$ cat src/rtl/rv_pkg.sv
// ============================================================================
// Module : rv_pkg
// Brief  : RV32I opcode constants and run-sequencer state type.
// Rev    : 1.0
// ============================================================================
`default_nettype none

package rv_pkg;

  localparam logic [6:0] OPC_LUI    = 7'b0110111;
  localparam logic [6:0] OPC_AUIPC  = 7'b0010111;
  localparam logic [6:0] OPC_JAL    = 7'b1101111;
  localparam logic [6:0] OPC_JALR   = 7'b1100111;
  localparam logic [6:0] OPC_BRANCH = 7'b1100011;
  localparam logic [6:0] OPC_LOAD   = 7'b0000011;
  localparam logic [6:0] OPC_STORE  = 7'b0100011;
  localparam logic [6:0] OPC_OPIMM  = 7'b0010011;
  localparam logic [6:0] OPC_OP     = 7'b0110011;
  localparam logic [6:0] OPC_FENCE  = 7'b0001111;
  localparam logic [6:0] OPC_SYS    = 7'b1110011;

  typedef enum logic [2:0] {
    IDLE   = 3'd0,
    LOAD   = 3'd1,
    LOADED = 3'd2,
    RUN    = 3'd3,
    HALT   = 3'd4
  } seq_state_t;

endpackage

`default_nettype wire

$ cat src/rtl/seq_watchdog.sv
// ============================================================================
// Module : seq_watchdog
// Brief  : Saturating released-cycle counter with watchdog limit flag.
// Rev    : 1.0
// ============================================================================
`default_nettype none

module seq_watchdog #(
  parameter int MAX_CYCLES = 100000,
  parameter int CNT_W      = 32
) (
  input  logic             clk_i,
  input  logic             rst_i,
  input  logic             inc_i,
  output logic [CNT_W-1:0] count_o,
  output logic             limit_o
);

  localparam logic [63:0]      C_LIMIT = 64'(MAX_CYCLES);
  localparam logic [CNT_W-1:0] C_SAT   = '1;

  logic [CNT_W-1:0] count_q;
  logic [CNT_W-1:0] count_d;

  always_comb begin
    count_d = count_q;
    if (inc_i && (count_q != C_SAT)) begin
      count_d = count_q + CNT_W'(1);
    end
  end

  always_ff @(posedge clk_i) begin
    if (rst_i) begin
      count_q <= '0;
    end else begin
      count_q <= count_d;
    end
  end

  // Compared at 64 bits so a limit beyond the counter range simply never fires.
  assign limit_o = (64'(count_q) >= C_LIMIT);
  assign count_o = count_q;

endmodule

`default_nettype wire

$ cat src/rtl/cpu_run_sequencer.sv
// ============================================================================
// Module : cpu_run_sequencer
// Brief  : Loads a program image into imem, runs the core, detects halt.
// Rev    : 1.0
// ============================================================================
`default_nettype none

module cpu_run_sequencer
  import rv_pkg::*;
#(
  parameter int IMEM_WORDS = 256,
  parameter int MAX_CYCLES = 100000,
  parameter int CNT_W      = 32
) (
  input  logic                          clk_i,
  input  logic                          reset_i,
  input  logic                          load_valid_i,
  output logic                          load_ready_o,
  input  logic [31:0]                   load_data_i,
  input  logic                          load_last_i,
  input  logic                          run_i,
  input  logic                          clear_i,
  output logic                          imem_we_o,
  output logic [$clog2(IMEM_WORDS)-1:0] imem_waddr_o,
  output logic [31:0]                   imem_wdata_o,
  output logic                          cpu_resetn_o,
  input  logic [31:0]                   cpu_instr_i,
  input  logic [31:0]                   cpu_pc_i,
  output logic                          halted_o,
  output logic                          timeout_o,
  output logic                          load_trunc_o,
  output logic [31:0]                   halt_pc_o,
  output logic [CNT_W-1:0]              cycle_count_o
);

  localparam int           AW         = $clog2(IMEM_WORDS);
  localparam logic [AW-1:0] C_LAST_IDX = AW'(IMEM_WORDS - 1);

  seq_state_t  state_q, state_d;
  logic        load_ready_q, load_ready_d;
  logic [AW-1:0] idx_q, idx_d;
  logic        we_q, we_d;
  logic [AW-1:0] waddr_q, waddr_d;
  logic [31:0] wdata_q, wdata_d;
  logic        resetn_q, resetn_d;
  logic        halted_q, halted_d;
  logic        timeout_q, timeout_d;
  logic        trunc_q, trunc_d;
  logic [31:0] halt_pc_q, halt_pc_d;

  logic w_accept;
  logic w_sys;
  logic w_clear;
  logic w_cnt_inc;
  logic w_cnt_rst;
  logic w_limit;
  logic w_unused_instr;

  assign w_accept  = (state_q == LOAD) && load_valid_i && load_ready_q;
  assign w_sys     = resetn_q && (cpu_instr_i[6:0] == OPC_SYS);
  assign w_clear   = (state_q == HALT) && clear_i;
  assign w_cnt_inc = (state_q == RUN) && resetn_q && !w_sys && !w_limit;
  assign w_cnt_rst = reset_i || w_clear;

  assign w_unused_instr = ^cpu_instr_i[31:7];

  seq_watchdog #(
    .MAX_CYCLES (MAX_CYCLES),
    .CNT_W      (CNT_W)
  ) u_watchdog (
    .clk_i   (clk_i),
    .rst_i   (w_cnt_rst),
    .inc_i   (w_cnt_inc),
    .count_o (cycle_count_o),
    .limit_o (w_limit)
  );

  always_comb begin
    state_d      = state_q;
    load_ready_d = load_ready_q;
    idx_d        = idx_q;
    we_d         = 1'b0;
    waddr_d      = waddr_q;
    wdata_d      = wdata_q;
    resetn_d     = resetn_q;
    halted_d     = halted_q;
    timeout_d    = timeout_q;
    trunc_d      = trunc_q;
    halt_pc_d    = halt_pc_q;

    case (state_q)
      IDLE: begin
        state_d      = LOAD;
        load_ready_d = 1'b1;
      end
      LOAD: begin
        if (w_accept) begin
          we_d    = 1'b1;
          waddr_d = idx_q;
          wdata_d = load_data_i;
          // The index is frozen on the final word so it can never wrap.
          if (load_last_i || (idx_q == C_LAST_IDX)) begin
            state_d      = LOADED;
            load_ready_d = 1'b0;
            trunc_d      = !load_last_i;
          end else begin
            idx_d = idx_q + AW'(1);
          end
        end
      end
      LOADED: begin
        if (run_i) begin
          state_d  = RUN;
          resetn_d = 1'b1;
        end
      end
      RUN: begin
        if (w_sys) begin
          state_d   = HALT;
          halted_d  = 1'b1;
          halt_pc_d = cpu_pc_i;
        end else if (w_limit) begin
          state_d   = HALT;
          halted_d  = 1'b1;
          timeout_d = 1'b1;
          halt_pc_d = cpu_pc_i;
          resetn_d  = 1'b0;
        end
      end
      HALT: begin
        if (clear_i) begin
          state_d      = IDLE;
          load_ready_d = 1'b0;
          idx_d        = '0;
          waddr_d      = '0;
          wdata_d      = '0;
          resetn_d     = 1'b0;
          halted_d     = 1'b0;
          timeout_d    = 1'b0;
          trunc_d      = 1'b0;
          halt_pc_d    = '0;
        end
      end
      default: begin
        state_d = IDLE;
      end
    endcase
  end

  always_ff @(posedge clk_i) begin
    if (reset_i) begin
      state_q      <= IDLE;
      load_ready_q <= 1'b0;
      idx_q        <= '0;
      we_q         <= 1'b0;
      waddr_q      <= '0;
      wdata_q      <= '0;
      resetn_q     <= 1'b0;
      halted_q     <= 1'b0;
      timeout_q    <= 1'b0;
      trunc_q      <= 1'b0;
      halt_pc_q    <= '0;
    end else begin
      state_q      <= state_d;
      load_ready_q <= load_ready_d;
      idx_q        <= idx_d;
      we_q         <= we_d;
      waddr_q      <= waddr_d;
      wdata_q      <= wdata_d;
      resetn_q     <= resetn_d;
      halted_q     <= halted_d;
      timeout_q    <= timeout_d;
      trunc_q      <= trunc_d;
      halt_pc_q    <= halt_pc_d;
    end
  end

  assign load_ready_o = load_ready_q;
  assign imem_we_o    = we_q;
  assign imem_waddr_o = waddr_q;
  assign imem_wdata_o = wdata_q;
  assign cpu_resetn_o = resetn_q;
  assign halted_o     = halted_q;
  assign timeout_o    = timeout_q;
  assign load_trunc_o = trunc_q;
  assign halt_pc_o    = halt_pc_q;

endmodule

`default_nettype wire

$ cat config.mk
export PLATFORM = asap7
export DESIGN_NAME = cpu_run_sequencer
export DESIGN_NICKNAME = d
export VERILOG_FILES = /design/src/rtl/rv_pkg.sv /design/src/rtl/seq_watchdog.sv /design/src/rtl/cpu_run_sequencer.sv
export SDC_FILE = /design/constraint.sdc
export NUM_CORES = 1
export LEC_CHECK = 0
export BUFFER_PORTS_ARGS = -buffer_cell BUFx2_ASAP7_75t_R
export CAP_MARGIN = 20
export CORE_AREA = 0.5 0.5 22.2 13.8
export CORNER = TC
export CTS_CLUSTER_SIZE = 12
export DETAILED_ROUTE_END_ITERATION = 6
export DIE_AREA = 0 0 22.7 14.3
export SLEW_MARGIN = 25
export SYNTH_ARGS = -nofsm -noshare
export SYNTH_HDL_FRONTEND = slang
export SYNTH_SLANG_ARGS = --single-unit
$ cat constraint.sdc
# times in ps, capacitances in fF
create_clock -name clk_i -period 730 [get_ports clk_i]
set_input_delay 182.5 -clock clk_i [delete_from_list [all_inputs] [get_ports clk_i]]
set_output_delay 182.5 -clock clk_i [all_outputs]
set_load 5 [all_outputs]
After elaboration in Yosys (flattened, before gate mapping)
Cells that the tools add are included.
{"block": "word_totals", "in_bits": 102, "regBits": 121, "word_cells": 94, "out_inout_bits": 110}
{"block": "classes", "bitwise": 1, "magnitude_cmp": 1, "muxes": 36, "reduce_logical": 27, "eq_ne": 15, "add_sub_neg": 2}
{"op": "32-bit 2-to-1 mux", "n": 4}
{"op": "32-bit one-hot mux with 2 select lines", "n": 2}
{"op": "32-bit by 1-bit adder with 32-bit output (second input constant)", "n": 1}
{"op": "32-bit by 17-bit greater-or-equal comparator with 1-bit output (second input constant)", "n": 1}
{"op": "8-bit 2-to-1 mux", "n": 4}
{"op": "32-bit inequality test (second input constant)", "n": 1}
{"op": "8-bit one-hot mux with 2 select lines", "n": 2}
{"op": "3-bit 2-to-1 mux", "n": 6}
{"op": "4-bit AND reduction", "n": 4}
{"op": "3-bit one-hot mux with 5 select lines", "n": 1}
{"op": "1-bit 2-to-1 mux", "n": 12}
{"op": "2-bit inequality test (second input constant)", "n": 6}
{"op": "5-bit AND reduction", "n": 2}
{"op": "8-bit by 1-bit adder with 8-bit output (second input constant)", "n": 1}
{"op": "8-bit == test (second input constant)", "n": 1}
{"op": "1-bit logical AND", "n": 8}
{"op": "7-bit == test (second input constant)", "n": 1}
{"op": "3-bit by 2-bit == test with 1-bit output (second input constant)", "n": 2}
{"op": "1-bit one-hot mux with 2 select lines", "n": 3}
{"op": "1-bit one-hot mux with 3 select lines", "n": 2}
{"op": "3-bit AND reduction", "n": 2}
{"op": "3-bit nonzero test", "n": 2}
{"op": "2-bit nonzero test", "n": 2}
{"op": "3-bit by 1-bit == test with 1-bit output (second input constant)", "n": 1}
{"op": "8 further kinds", "n": 11}

Depth between registers and ports, before layout
Gate-level depths: netlist of the first run.
{"block": "depth", "depth_word": 6, "mapped_depth": 8}

Hierarchy
From an unflattened synthesis of the first run, not the netlist that was laid out.
{"block": "unflattened", "hier_cells": 734, "area_unflattened_um2": 87.947}
{"mod": "cpu_run_sequencer", "cells_each": 531, "n_inst": 1, "area_each_um2": 62.271, "seq_area_each_um2": 25.952}
{"mod": "seq_watchdog", "cells_each": 203, "n_inst": 1, "area_each_um2": 25.675, "seq_area_each_um2": 9.331}

Worst setup path before layout of the first run
Ideal clock, no wire load.
{"block": "synth_timing", "kind": "input to register", "from": "input port cpu_instr_i[2]", "to": "register halt_pc_q[16], in the netlist halt_pc_o[16]", "setup_ps": 5.8, "path_buffers": 2, "required_time_ps": 724.2, "slack_ps": 330.3, "stages": 7, "t_arrival_ps": 393.9, "cell_sequence": "OR2x2 -> OR5x1 -> AOI22x1 -> BUFx3 -> BUFx6f -> NOR3x1 -> AO21x1"}
{"block": "synth_between", "elab_chain_cells": 4}
{"element": "from (decl)", "line_no": "cpu_run_sequencer.sv:27", "rtl": "input logic [31:0] cpu_instr_i,"}
{"element": "7-bit == test *", "line_no": "cpu_run_sequencer.sv:60", "rtl": "assign w_sys = resetn_q && (cpu_instr_i[6:0] == OPC_SYS);"}
{"element": "1-bit logical AND *", "line_no": "cpu_run_sequencer.sv:60"}
{"element": "3-bit inequality test (no source line) or 32-bit 2-to-1 mux (tied branches)"}
{"element": "3-bit AND reduction (no source line) or 32-bit one-hot mux with 2 select lines (tied branches)"}
{"element": "to (signal assigned)", "line_no": "cpu_run_sequencer.sv:174", "rtl": "halt_pc_q <= halt_pc_d;"}
{"element": "to (decl)", "line_no": "cpu_run_sequencer.sv:49", "rtl": "logic [31:0] halt_pc_q, halt_pc_d;"}
Every way passes the cells marked *; elsewhere a longest branch is shown, timed or not.
A chain may end at the register's enable or synchronous reset.

Final worst setup path of the first run
{"block": "layout_timing", "from": "register state_q[1]", "to": "register halt_pc_q[3], in the netlist halt_pc_o[3]"}
{"block": "layout_between", "elab_chain_cells": 3}
{"element": "from (decl)", "line_no": "cpu_run_sequencer.sv:39", "rtl": "seq_state_t state_q, state_d;"}
{"element": "from (signal assigned)", "line_no": "cpu_run_sequencer.sv:164", "rtl": "state_q <= state_d;"}
{"element": "3-bit by 2-bit == test with 1-bit output or 3-bit == test (tied branches)", "line_no": "cpu_run_sequencer.sv:91", "rtl": "case (state_q)"}
{"element": "3-bit inequality test (no source line) (tied with other cells)"}
{"element": "3-bit AND reduction (no source line)"}
Several ways; a longest one is shown, not always the timed one.

==> flow_summary.ini, run 1 <==
[run_status]
status = finished clean

[timing]
rsz0062_at_grt = no
fin_ws_ps = 270
clock_skew_ps = 11.9
setup_tns_ps = 0
setup_viol = 0
hold_viol = 0
post-route-period-util_pct = 63.1
fmax_mhz = 2170
worst_slew_pin_slew_ps = 179
fin_crit_ps = 460
slew_viol_final = 0
slew_headroom_pct = 44.0
whs_ps = 56.3

[logic_synthesis]
synth.top_cell.area_share_pct = 42.4
synth_area_um2 = 83.2
yosys_warnings = 1
ys_types = 35
yosys.area.top_type = DFFHQNx1
synthTopCellsByArea = DFFHQNx1 42%, AND3x1 10%, AO21x1 7.7%, INVx1 6.9%, NOR3x1 6.9%
ys_ff_latch = 121
seq_area_frac_synth_pct = 42.4
syn_inst = 677
avgSynthCellArea_um2 = 0.123
synth_fp_nets = 779

[final_layout]
finalInstanceArea_um2 = 104
drive_gt1_share_pct = 37.6
area_growth_pct = 25.6
fin_nets = 946
fillCellCount = 1366
num_antenna_cells = 0
mostFrequentLayoutCell = BUFx2
final_cell_mix = 187 x BUFx2, 131 x INVx1, 121 x DFFHQNx1

[placed_design]
port_buffers = 186
hpwlAfterDp_mm = 1.24
dp_slack_ps = 212
gp_congestion = 0.534
placed_cell_area_um2 = 96.3

[setup_path]
end_kind = register
crit_required_ps = 798
startpoint_type = register
cp.arrival_ps = 528
path_max_fanout = 46
criticalPathCategory = reg2reg

[floorplanning]
io_pins = 212
dieWidth_um = 22.7
start_util_pct = 29.0
core_um2 = 286
rows = 49
die_y_um = 14.3
dieArea_um2 = 325

[min_path]
min_path_type = reg2reg

[power]
ir_worst_vdd_uv = 2870
p_switching_uw = 195
powerDensity_nw_per_um2 = 6640
internal_power_uw = 499
power.share.clock_pct = 44.0
power.share.combinational_pct = 21.1
switching_share_pct = 28.1
power_leakage_nw = 108
seq_power_share_pct = 34.9

[clock_tree]
cts_resized = 0
cts_setup_buffers = 0
root_buffer = BUFx8
htree_levels = 4
hold_buffers = 0
cts.sink_count = 121
clock_path_buffers = 2
cts_tree = done
path_clk_slew_ps = 12
cts_inserted_buffers = 17
clock_latency_ps = 82

[global_routing]
grt_remaining_overflow = 0
grt_max_degree = 97
track_usage_pct = 6.93
grt_pass1_vias = 5791
grt_pass1_wl_mm = 2.84

[route]
drt_iter0_drc = 159
num_vias = 6286
drtPass1Iterations = 3
routed_via_density = 6.59
wl_per_cell_um = 1.92
ant_nets = 0
drcViolationCount = 0
wl_mm = 1.83

[flow_run]
cap_violations = 0
[Yosys cell counts, drive strengths merged]
cell type	n
AO32	4
AO221	2
NOR3	36
OAI21	3
BUF	46
OA211	6
AOI22	1
AO21	73
AND4	14
OA31	1
OR5	4
AND5	3
AND2	48
OA21	19
AND3	99
OR2	7
NOR2	14
NAND2	10
AO211	1
INV	132
DFFHQN	121
OR3	13
AOI21	8
OR4	4
XNOR2	8
[power groups by stage]
stage / clock, mW / sequential (mW) / combinational [mW]
6_report: 0.305 / 0.242 / 0.146
5_1_grt: 0.317 / 0.243 / 0.153
4_1_cts: 0.310 / 0.242 / 0.146
3_5_place_dp: 0 / 0.247 / 0.146
3_3_place_gp: 0 / 0.247 / 0.145
2_1_floorplan: 0 / 0.242 / 0.129
[metrics by stage]
step	std cells	utilization, %	total power, mW
detailed placement	921	33.6	0.393
global placement	921	33.6	0.393
finish	954	36.5	0.694
CTS	952	36.3	0.698
floorplan	677	-	0.370
global route	954	36.5	0.713
[sequential cells by signal, summed over array words and instances (netlist names)]
signal	flops
halt_pc_o	32
imem_wdata_o	32
u_watchdog.count_o	32
idx_q	8
imem_waddr_o	8
state_q	3
cpu_resetn_o	1
halted_o	1
imem_we_o	1
load_ready_o	1
load_trunc_o	1
timeout_o	1
[routing by layer]
metal,up-vias,wire length [um],track usage (%)
M5,0,78,2.46
M1,2541,-,-
M6,0,0,0
M7,-,0,0
M4,138,208,3.87
M3,403,712,10.5
M2,3204,834,17.8
[worst max-delay path, stage by stage (launching register included)]
cell and delay (ps):
DFFHQNx1 98, NAND2x1 34, OR3x1 82, AOI22x1 83
BUFx6f 52, NOR3x1 36, AO21x1 28
[area by class of cell]
class                   instances  area (um^2)  share of cell area, %
well taps                      98         2.86                   2.74
clock inverters                 2        0.146                  0.140
flip-flops and latches        121         35.3                   33.8
clock buffers                  29         7.42                   7.10
repair buffers                194         14.8                   14.2
inverters                     132         5.79                   5.54
multi-input cells             378         38.2                   36.6
[kinds of logic after synthesis]
kind of cell / synth area share (%)
buf+inv: 11.7
flops: 42.4
xor+xnor: 1.54
compound gates: 14.0
simple gates: 30.3
[worst paths after layout]
check | startpoint | to | slack (ps) | depth (start not counted)
worst max-delay path | state_q[1]$_SDFFE_PP0P_ | halt_pc_o[3]$_SDFFE_PP0P_ | 270 | 6
worst min-delay path | idx_q[7]$_SDFFE_PP0P_ | idx_q[7]$_SDFFE_PP0P_ | 56 | 1
worst max register to register | state_q[1]$_SDFFE_PP0P_ | halt_pc_o[3]$_SDFFE_PP0P_ | 270 | 6
worst min register to register | idx_q[7]$_SDFFE_PP0P_ | idx_q[7]$_SDFFE_PP0P_ | 56 | 1
Note: power is estimated with default switching activity, not from simulation.
==> inputs of run 2 (changes only) <==
Clock period 730 ps to 470 ps, I/O delays scaled along.
==> run 2 against run 1 <==
  * Clock skew fell by 5.9 ps
  * Clock-buffer cell count unchanged
  * Sequential cell count is the same
  * Cell count rose by 0.94%
  * Global-route usage about the same
  * Worst hold slack lost 0.13 ps
  * Register-to-register slack worse by 150 ps
  * Critical endpoint is now halt_pc_o[18]$_SDFFE_PP0P_
==> flow_summary.ini, run 2 (synthesis gave the netlist of run 1 again) <==
[global_routing]
grt_remaining_overflow = 0
track_usage_pct = 6.98
grt_pass1_wl_mm = 2.86
grt_max_degree = 53
grt_pass1_vias = 5972

[setup_path]
cp-startpoint = u_watchdog.count_o[8]$_SDFFE_PP0P_
criticalPathCategory = reg2reg
cp.arrival_ps = 425
crit_end = halt_pc_o[18]$_SDFFE_PP0P_
end_kind = register
r2r_slack_ps = 115
path_max_fanout = 16
r2r-start = u_watchdog.count_o[8]$_SDFFE_PP0P_
r2r_cells = 7
timing.rr.end = halt_pc_o[18]$_SDFFE_PP0P_
startpoint_type = register
crit_required_ps = 540

[final_layout]
num_antenna_cells = 0
mostFrequentLayoutCell = BUFx2
fin_nets = 955
final_cell_mix = 188 x BUFx2, 131 x INVx1, 121 x DFFHQNx1
drive_gt1_share_pct = 38.3
finalInstanceArea_um2 = 105
area_growth_pct = 26.5
instances_no_fill = 963
final_core_util_pct = 36.7

[floorplanning]
start_util_pct = 29.0
rows = 49
dieWidth_um = 22.7
io_pins = 212
dieArea_um2 = 325
die_y_um = 14.3
core_um2 = 286

[timing]
hold_viol = 0
fmax_mhz = 2820
worst_slew_pin_slew_ps = 165
fin_crit_ps = 355
setup_tns_ps = 0
slew_headroom_pct = 48.5
slew_viol_final = 0
fin_ws_ps = 115
clock_skew_ps = 5.99
setup_viol = 0
whs_ps = 56.1
post-route-period-util_pct = 75.5
rsz0062_at_grt = no

[placed_design]
gp_congestion = 0.534
hpwlAfterDp_mm = 1.28
port_buffers = 186
placed_cell_area_um2 = 97.6
dp_slack_ps = 72.6
dp.cells = 932

[power]
powerDensity_nw_per_um2 = 10400
ir_worst_vdd_uv = 4160
power_leakage_nw = 109
power_mw = 1.09

[clock_tree]
path_clk_slew_ps = 11
clock_path_buffers = 2
cts_setup_buffers = 0
cts_resized = 0
root_buffer = BUFx8
cts.sink_count = 121
htree_levels = 4
hold_buffers = 0
cts_inserted_buffers = 17
cts_tree = done
clock_latency_ps = 78

[route]
ant_nets = 0
m3_length_um = 715
wl_per_cell_um = 1.90
m4_length_um = 201
routed_via_density = 6.51
drtPass1Iterations = 4
wl_mm = 1.83
drcViolationCount = 0
wl_m2_um = 830
num_vias = 6265
drt_iter0_drc = 153

[flow_run]
cap_violations = 0

[run_status]
status = finished clean

[min_path]
min_path_type = reg2reg
run 2: worst min path at each step:
stage          slack (ps)             startpoint                    end  depth (start not counted)
2_1_floorplan          54  idx_q[7]$_SDFFE_PP0P_  idx_q[7]$_SDFFE_PP0P_                          1
3_3_place_gp           56  idx_q[7]$_SDFFE_PP0P_  idx_q[7]$_SDFFE_PP0P_                          1
3_5_place_dp           56  idx_q[7]$_SDFFE_PP0P_  idx_q[7]$_SDFFE_PP0P_                          1
4_1_cts                56  idx_q[7]$_SDFFE_PP0P_  idx_q[7]$_SDFFE_PP0P_                          1
5_1_grt                60  idx_q[7]$_SDFFE_PP0P_  idx_q[7]$_SDFFE_PP0P_                          1
6_report               56  idx_q[7]$_SDFFE_PP0P_  idx_q[7]$_SDFFE_PP0P_                          1
run 2: cell type report:
type | count | area (um^2)
Tap cell | 98 | 2.86
Timing Repair Buffer | 203 | 15.5
Sequential cell | 121 | 35.3
Multi-Input combinational cell | 378 | 38.2
Inverter | 132 | 5.79
Clock buffer | 29 | 7.52
Clock inverter | 2 | 0.146
Fill cell | 1364 | 181
run 2: power breakdown:
part	internal, mW	total (mW)	switching (mW)
clock	0.333	0.479	0.146
sequential	0.353	0.369	0.0151
combinational	0.0997	0.244	0.144
total	0.786	1.09	0.305
run 2: critical path: stages (launching register included):
cell	delay [ps]
DFFHQNx1	72
AO211x2	31
OA21x2	23
OA211x2	52
AOI22x1	72
BUFx6f	46
NOR3x1	21
AO21x1	26
run 2: metal layers:
layer	track usage (%)	vias up	part of all wire, %
M7	0	-	0
M6	0	0	0
M5	2.62	0	4.4
M4	3.99	130	11
M3	10.6	365	39
M2	17.6	3211	45
M1	-	2559	-
